<file path="config.mk">
export PLATFORM = ihp-sg13g2
export DESIGN_NAME = vector_load_writeback
export DESIGN_NICKNAME = d
export VERILOG_FILES = /design/src/rtl/vlw_pkg.sv /design/src/rtl/vlw_lane_buffer.sv /design/src/rtl/vector_load_writeback.sv
export SDC_FILE = /design/constraint.sdc
export NUM_CORES = 2
export LEC_CHECK = 0
export BUFFER_PORTS_ARGS = -buffer_cell sg13g2_buf_2
export CAP_MARGIN = 20
export CORE_AREA = 18 18 464 467
export CTS_BUF_LIST = sg13g2_buf_16
export DETAILED_ROUTE_END_ITERATION = 10
export DIE_AREA = 0 0 482 485
export GPL_ROUTABILITY_DRIVEN = 0
export PLACE_DENSITY = 0.73
export SYNTH_ARGS = -nofsm -noshare
export SYNTH_HDL_FRONTEND = slang
export SYNTH_SLANG_ARGS = --single-unit
export TNS_END_PERCENT = 50
</file>
<file path="constraint.sdc">
create_clock -name clk -period 4.5 [get_ports clk]
set_input_delay 0.225 -clock clk [delete_from_list [all_inputs] [get_ports clk]]
set_output_delay 0.225 -clock clk [all_outputs]
set_load 0.005 [all_outputs]
</file>
<file path="src/rtl/vlw_pkg.sv">
// Shared definitions for the vector load writeback block.
// Holds the lane geometry, the lane vector type, the FSM state enum and a
// helper that recognises the read-only PC alias destination.
package vlw_pkg;

    localparam int LANES  = 16;
    localparam int DATA_W = 32;
    localparam int LANE_W = 4;

    // Register index 15 aliases the PC and cannot take a scalar write.
    localparam logic [3:0] PC_ALIAS_IDX = 4'd15;

    typedef logic [LANES-1:0][DATA_W-1:0] lane_vec_t;

    typedef enum logic [1:0] {
        IDLE  = 2'd0,
        ISSUE = 2'd1,
        WAIT  = 2'd2,
        WRITE = 2'd3
    } vlw_state_e;

    function automatic logic is_pc_alias_write(input logic vec, input logic [3:0] dst);
        return (!vec && (dst == PC_ALIAS_IDX));
    endfunction

endpackage

</file>
<file path="src/rtl/vlw_lane_buffer.sv">
// Capture registers for one vector: LANES x DATA_W words.
// Ports:
//   clk      - clock
//   rst      - synchronous active-low reset
//   clr      - synchronous clear of all lanes
//   lane_idx - lane written when cap_en is high
//   cap_en   - capture enable
//   cap_data - word captured into lane lane_idx
//   buf_q    - parallel view of all lanes
module vlw_lane_buffer
    import vlw_pkg::*;
(
    input  logic              clk,
    input  logic              rst,
    input  logic              clr,
    input  logic [LANE_W-1:0] lane_idx,
    input  logic              cap_en,
    input  logic [DATA_W-1:0] cap_data,
    output lane_vec_t         buf_q
);

    lane_vec_t buf_r;

    // Lane storage: clear on reset or new command, otherwise capture one lane.
    always_ff @(posedge clk) begin
        if (!rst) begin
            buf_r <= '0;
        end else if (clr) begin
            buf_r <= '0;
        end else if (cap_en) begin
            buf_r[lane_idx] <= cap_data;
        end else begin
            buf_r <= buf_r;
        end
    end

    assign buf_q = buf_r;

endmodule

</file>
<file path="src/rtl/vector_load_writeback.sv">
// Sequences a scalar or vector load (one 32-bit read per lane) and presents
// the gathered result to the register file write port as a one-cycle write.
// Optional feature: define VLW_STRIDE_EN to add the req_stride port; the
// stride is then latched per command instead of using parameter STRIDE.
// Ports:
//   clk, rst                    - clock, synchronous active-low reset
//   req_valid/req_ready         - command handshake (ready only in IDLE)
//   req_addr, req_dst, req_vec  - base address, dest index, vector/scalar
//   req_stride                  - per-command stride (VLW_STRIDE_EN only)
//   mem_req/mem_addr/mem_gnt    - read request channel
//   mem_rvalid/mem_rdata        - read response channel
//   we3, ra3, wd3, selec_v_s_w  - register file write port
//   done, err                   - completion pulse, PC-alias rejection pulse
module vector_load_writeback
    import vlw_pkg::*;
#(
    parameter int ADDR_W = 32,
    parameter int STRIDE = 4
) (
    input  logic              clk,
    input  logic              rst,
    input  logic              req_valid,
    output logic              req_ready,
    input  logic [ADDR_W-1:0] req_addr,
    input  logic [3:0]        req_dst,
    input  logic              req_vec,
`ifdef VLW_STRIDE_EN
    input  logic [ADDR_W-1:0] req_stride,
`endif
    output logic              mem_req,
    output logic [ADDR_W-1:0] mem_addr,
    input  logic              mem_gnt,
    input  logic              mem_rvalid,
    input  logic [DATA_W-1:0] mem_rdata,
    output logic              we3,
    output logic [3:0]        ra3,
    output lane_vec_t         wd3,
    output logic              selec_v_s_w,
    output logic              done,
    output logic              err
);

    vlw_state_e        state_r;
    vlw_state_e        state_nxt_s;

    logic [LANE_W-1:0] lane_r;
    logic [ADDR_W-1:0] cur_addr_r;
    logic [3:0]        dst_r;
    logic              vec_r;
    logic [ADDR_W-1:0] stride_s;

    logic              accept_s;
    logic              capture_s;
    logic              last_lane_s;
    logic              reject_s;
    logic              commit_s;

    logic              req_ready_nxt_s;
    logic              mem_req_nxt_s;
    logic              we3_nxt_s;
    logic              done_nxt_s;
    logic              err_nxt_s;

    logic              req_ready_r;
    logic              mem_req_r;
    logic              we3_r;
    logic              done_r;
    logic              err_r;
    logic [3:0]        ra3_r;
    lane_vec_t         wd3_r;
    logic              selec_r;

    lane_vec_t         buf_q_s;
    lane_vec_t         wd3_nxt_s;

`ifdef VLW_STRIDE_EN
    logic [ADDR_W-1:0] stride_r;

    // Per-command stride latched at accept; zero gives a broadcast load.
    always_ff @(posedge clk) begin
        if (!rst) begin
            stride_r <= '0;
        end else if (accept_s) begin
            stride_r <= req_stride;
        end else begin
            stride_r <= stride_r;
        end
    end

    assign stride_s = stride_r;
`else
    assign stride_s = ADDR_W'(STRIDE);
`endif

    assign accept_s    = (state_r == IDLE) && req_valid;
    assign capture_s   = (state_r == WAIT) && mem_rvalid;
    assign last_lane_s = vec_r ? (lane_r == LANE_W'(LANES - 1)) : (lane_r == '0);
    assign reject_s    = is_pc_alias_write(vec_r, dst_r);
    assign commit_s    = capture_s && last_lane_s;

    // State register.
    always_ff @(posedge clk) begin
        if (!rst) begin
            state_r <= IDLE;
        end else begin
            state_r <= state_nxt_s;
        end
    end

    // Next-state logic; stray gnt/rvalid in the wrong state are ignored.
    always_comb begin
        state_nxt_s = state_r;
        case (state_r)
            IDLE: begin
                if (req_valid) begin
                    state_nxt_s = ISSUE;
                end else begin
                    state_nxt_s = IDLE;
                end
            end
            ISSUE: begin
                if (mem_gnt) begin
                    state_nxt_s = WAIT;
                end else begin
                    state_nxt_s = ISSUE;
                end
            end
            WAIT: begin
                if (mem_rvalid) begin
                    state_nxt_s = last_lane_s ? WRITE : ISSUE;
                end else begin
                    state_nxt_s = WAIT;
                end
            end
            WRITE: begin
                state_nxt_s = IDLE;
            end
            default: begin
                state_nxt_s = IDLE;
            end
        endcase
    end

    // Output decode from the next state so the handshake outputs leave flops.
    always_comb begin
        req_ready_nxt_s = 1'b0;
        mem_req_nxt_s   = 1'b0;
        we3_nxt_s       = 1'b0;
        done_nxt_s      = 1'b0;
        err_nxt_s       = 1'b0;
        case (state_nxt_s)
            IDLE: begin
                req_ready_nxt_s = 1'b1;
            end
            ISSUE: begin
                mem_req_nxt_s = 1'b1;
            end
            WAIT: begin
                mem_req_nxt_s = 1'b0;
            end
            WRITE: begin
                done_nxt_s = 1'b1;
                we3_nxt_s  = !reject_s;
                err_nxt_s  = reject_s;
            end
            default: begin
                req_ready_nxt_s = 1'b0;
            end
        endcase
    end

    // Final write data: buffered lanes with the lane arriving this cycle merged in.
    always_comb begin
        wd3_nxt_s         = buf_q_s;
        wd3_nxt_s[lane_r] = mem_rdata;
    end

    // Command context, lane counter and address walk.
    always_ff @(posedge clk) begin
        if (!rst) begin
            lane_r     <= '0;
            cur_addr_r <= '0;
            dst_r      <= 4'd0;
            vec_r      <= 1'b0;
        end else if (accept_s) begin
            lane_r     <= '0;
            cur_addr_r <= req_addr;
            dst_r      <= req_dst;
            vec_r      <= req_vec;
        end else if (capture_s && !last_lane_s) begin
            lane_r     <= lane_r + LANE_W'(1);
            cur_addr_r <= cur_addr_r + stride_s;
        end else begin
            lane_r     <= lane_r;
            cur_addr_r <= cur_addr_r;
        end
    end

    // Registered port outputs; write payload only changes on a real write.
    always_ff @(posedge clk) begin
        if (!rst) begin
            req_ready_r <= 1'b1;
            mem_req_r   <= 1'b0;
            we3_r       <= 1'b0;
            done_r      <= 1'b0;
            err_r       <= 1'b0;
            ra3_r       <= 4'd0;
            wd3_r       <= '0;
            selec_r     <= 1'b0;
        end else begin
            req_ready_r <= req_ready_nxt_s;
            mem_req_r   <= mem_req_nxt_s;
            we3_r       <= we3_nxt_s;
            done_r      <= done_nxt_s;
            err_r       <= err_nxt_s;
            if (commit_s && !reject_s) begin
                ra3_r   <= dst_r;
                wd3_r   <= wd3_nxt_s;
                selec_r <= vec_r;
            end else begin
                ra3_r   <= ra3_r;
                wd3_r   <= wd3_r;
                selec_r <= selec_r;
            end
        end
    end

    vlw_lane_buffer u_lane_buffer (
        .clk      (clk),
        .rst      (rst),
        .clr      (accept_s),
        .lane_idx (lane_r),
        .cap_en   (capture_s),
        .cap_data (mem_rdata),
        .buf_q    (buf_q_s)
    );

    assign req_ready   = req_ready_r;
    assign mem_req     = mem_req_r;
    assign mem_addr    = cur_addr_r;
    assign we3         = we3_r;
    assign done        = done_r;
    assign err         = err_r;
    assign ra3         = ra3_r;
    assign wd3         = wd3_r;
    assign selec_v_s_w = selec_r;

endmodule

</file>
==> results.yml <==
worst_setup_path:
  crit_path_max_fanout: 8
  path_cells: "buf_1 -> nand4_1 -> mux2_1 -> nor3_2 -> buf_4 -> buf_2 -> buf_1 -> buf_1 -> buf_1 -> nand2b_1 -> a21oi_1"
  critical-path-max-stage-delay_ns: 0.45
  critical_path.endpoint: "wd3[153]"
  cpMostUsedCell: "buf_1"
  critical_path.slowest_cell: "nor3_2"
  cp.buffers_inverters: 6
  worst_r2r_endpoint: "wd3[153]"
  cp.arrival_ns: 2.97
  cp-startpoint: "lane_r[0]"
  startpoint_class: "flop"
  r2r-start: "lane_r[0]"
  worstSetupEndpointType: "flop"
  worstPathRequired_ns: 4.78
  setup.reg_to_reg.worst_slack_ns: 1.81
  worst_setup_path_class: "flop to flop"
  worst-r2r-cell-count: 11
  critPathTopFamily: "buffers and inverters"
  critical_path_depth: 11
timing:
  min_period_ns: 2.69
  finalCritPeriodShare_pct: 59.7
  worst_slew_margin_relative_to_its_limit_pct: 67.5
  skew_ns: 0.0135
  fanout_violations: 1
  finalHoldViolCount: 0
  setup_viol_count_final: 0
  fin_tns_setup_ns: 0
  fmaxAchievable_mhz: 372
  grt_setup_unrepaired: "false"
  fin_hold_ws_ns: 0.122
  finalMaxSlewViolations: 0
  timing_worst_slew_pin_value_ns: 0.814
detailed_routing:
  antenna_violation_net_count_after_detailed_routing: 0
  post-route-drc-count: 0
  route.vias.total: 43700
  routed_via_density: 5.68
  drt_wl_total_um: 236000
  dr.first_iter.drc_count: 2536
  route.detailed.wl_per_inst_um: 30.7
  firstDrtPassIters: 5
logic_synthesis:
  synth.top_cells.by_area: "dfrbpq_1, mux2_1, nand2_1"
  synth-main-ff-cell: "dfrbpq_1"
  simple_gate_share_of_the_synthesized_area_pct: 19.0
  synthesis.instances: 5627
  synth.area.mux_share_pct: 9.15
  synth_area_leader_cell: "dfrbpq_1"
  yosys_warnings: 1
  synth_top_area_share_pct: 51.3
  synth_comb_area_leader: "simple AND/OR/NAND/NOR gates"
  synth.avg_cell_area_um2: 18.3
  ys_ff_latch: 1077
  synth-compound-area-share_pct: 11.9
  synthXorXnorAreaFrac_pct: 0.0423
  synth.cell_area_um2: 103000
  distinct_cell_type_count_after_synthesis: 34
  synth.yosys.seq_area_share_pct: 51.3
floorplan:
  core_um2: 199000
  ioPinCount: 628
  initial_utilization_pct: 51.8
  die_area_um2: 234000
  die_w_um: 482
  num_tap_cells: 0
  core.rowCount: 118
  die-height_um: 485
cts:
  htree_levels: 5
  cts_post_setup_buffers_inserted: 0
  max-clock-path-buffers: 4
  clock_sinks: 1077
  clkTransAtPathRegs_ns: 0.02
  worst_skew_pair.late_latency_ns: 0.42
  cts.root.buffer_cell: "buf_16"
  number_of_buffers_created_by_cts: 184
  cts_tree: "built"
pwr:
  power_density_nw_per_um2: 188
  total_leakage_power_nw: 5490
  total_power_mw: 23.0
  vdd_ir_drop_max_mv: 10.5
final_layout:
  final_layout_size_suffix_gt1_share_pct: 22.2
  layout.cell_area.non_filler_um2: 123000
  antenna_cells: 0
  area.growth.synth_to_final_pct: 19.3
  nNetsFinal: 7755
  post_layout_nonfiller_instances: 7687
grt:
  grt_start_max_net_pins: 17
  grt_overflow: 0
  grt_pass1_wl_um: 345000
  grtUsageTotal_pct: 12.7
  first_global_vias: 44800
  number_of_antenna_violations_at_the_first_check_in_global_routing: 0
placed_design:
  post_dp_cell_area_um2: 113000
  place.detailed.instances: 7427
  place.port_buffers: 627
  detailed_place_hpwl_um: 186000
status:
  result_of_the_run: "complete, but fails checks"
  violations: "fanout limit"
min_path:
  timing.hold.worst.class: "primary input to flop"
  timing.hold.worst_path_depth: 3
run:
  max_capacitance_violation_count: 0
==> tightest hold or removal path: cells and delay by family <==
family                 cells  cell delay (ns)
buffers and inverters      1             0.15
and+or+nand+nor            1             0.06
AOI/OAI and AO/OA          1             0.05
==> state kept, by name, indices dropped and copies added, names as in the netlist <==
name                 flops
mem_req                  1
lane_r                   4
dst_r                    4
done                     1
selec_v_s_w              1
u_lane_buffer.buf_q    512
we3                      1
req_ready                1
err                      1
state_r                  2
vec_r                    1
ra3                      4
wd3                    512
mem_addr                32
==> report_power, final <==
group	switching [mW]	internal [mW]	total, mW
logic	0.559	0.205	0.765
registers	0.0257	13.0	13.0
clock network	3.05	6.18	9.23
==> final cells by class <==
class / instances / area (um2)
Fill cell: 9864 / 76000
Sequential cell: 1077 / 52800
Multi-Input combinational cell: 3905 / 41200
Timing Repair Buffer: 1426 / 12200
Clock buffer: 191 / 8660
Tie cell: 1077 / 7820
Inverter: 10 / 54.4
Clock inverter: 1 / 10.9
==> metrics by stage <==
stage          setup slack, ns  utilization (%)
3_3_place_gp              1.91             56.8
2_1_floorplan             3.05                -
6_report                  1.81             61.8
4_1_cts                   1.84             61.7
5_1_grt                   1.55             61.8
3_5_place_dp              1.80             56.8
==> cells in the mapped netlist, types with 7 or more instances <==
master / number
and3_1: 7
buf_2: 208
nand3_1: 15
nor3_1: 26
nor2_1: 50
nand2_2: 506
buf_8: 53
nand4_1: 19
a21oi_2: 365
and2_1: 12
inv_1: 10
buf_1: 278
mux2_1: 519
nand2b_1: 520
nor2b_1: 7
buf_16: 74
a21oi_1: 698
buf_4: 21
and4_1: 7
a22oi_1: 29
nand2_1: 1075
o21ai_1: 23
dfrbpq_1: 1077
==> per-layer routing <==
metal | part of all wire, % | global-route usage (%) | wire, um
Metal2 | 52 | 30.7 | 123000
Metal3 | 45 | 20.5 | 106000
Metal4 | 3.0 | 0.218 | 7050
Metal5 | 0.11 | 0.0435 | 264
==> layout by cell type (no fill, tap or decap), drive strengths merged <==
cell,count
nand2,1581
buf,1549
dfrbpq,1077
tiehi,1077
a21oi,1063
nand2b,520
mux2,519
dlygate4sd3,68
nor2,50
a22oi,29
nor3,28
o21ai,23
nand4,19
nand3,15
and2,12
inv,11
and4,7
and3,7
nor2b,7
or2,6
nor4,6
nand3b,5
a21o,3
xor2,2
or4,1
xnor2,1
a221oi,1
==> how the worst min path moves through the flow <==
stage / start / endpoint / slack (ns)
after CTS: mem_rdata[5] / u_lane_buffer.buf_q[357] / 0.0004
after global routing: mem_rdata[21] / u_lane_buffer.buf_q[309] / 0.02
after global placement: u_lane_buffer.buf_q[442] / u_lane_buffer.buf_q[442] / 0.28
final: mem_rdata[4] / u_lane_buffer.buf_q[356] / 0.12
after floorplan: u_lane_buffer.buf_q[41] / u_lane_buffer.buf_q[41] / 0.27
after detailed placement: u_lane_buffer.buf_q[30] / u_lane_buffer.buf_q[30] / 0.29
==> logic make-up after synthesis <==
kind of cell           count (synthesis)
AND/OR/NAND/NOR                     2264
AO/OA/AOI/OAI                       1119
flip-flops                          1077
buffers and inverters                644
multiplexers                         519
XOR/XNOR                               3
other                                  1
==> what timing repair did <==
action | in CTS | in global routing
endpoints found under the setup margin | 0 | 0
gates resized for setup | 0 | 0
hold endpoints to repair | 75 | 3
hold buffers | 65 | 3
(Power assumes the default switching activity.)
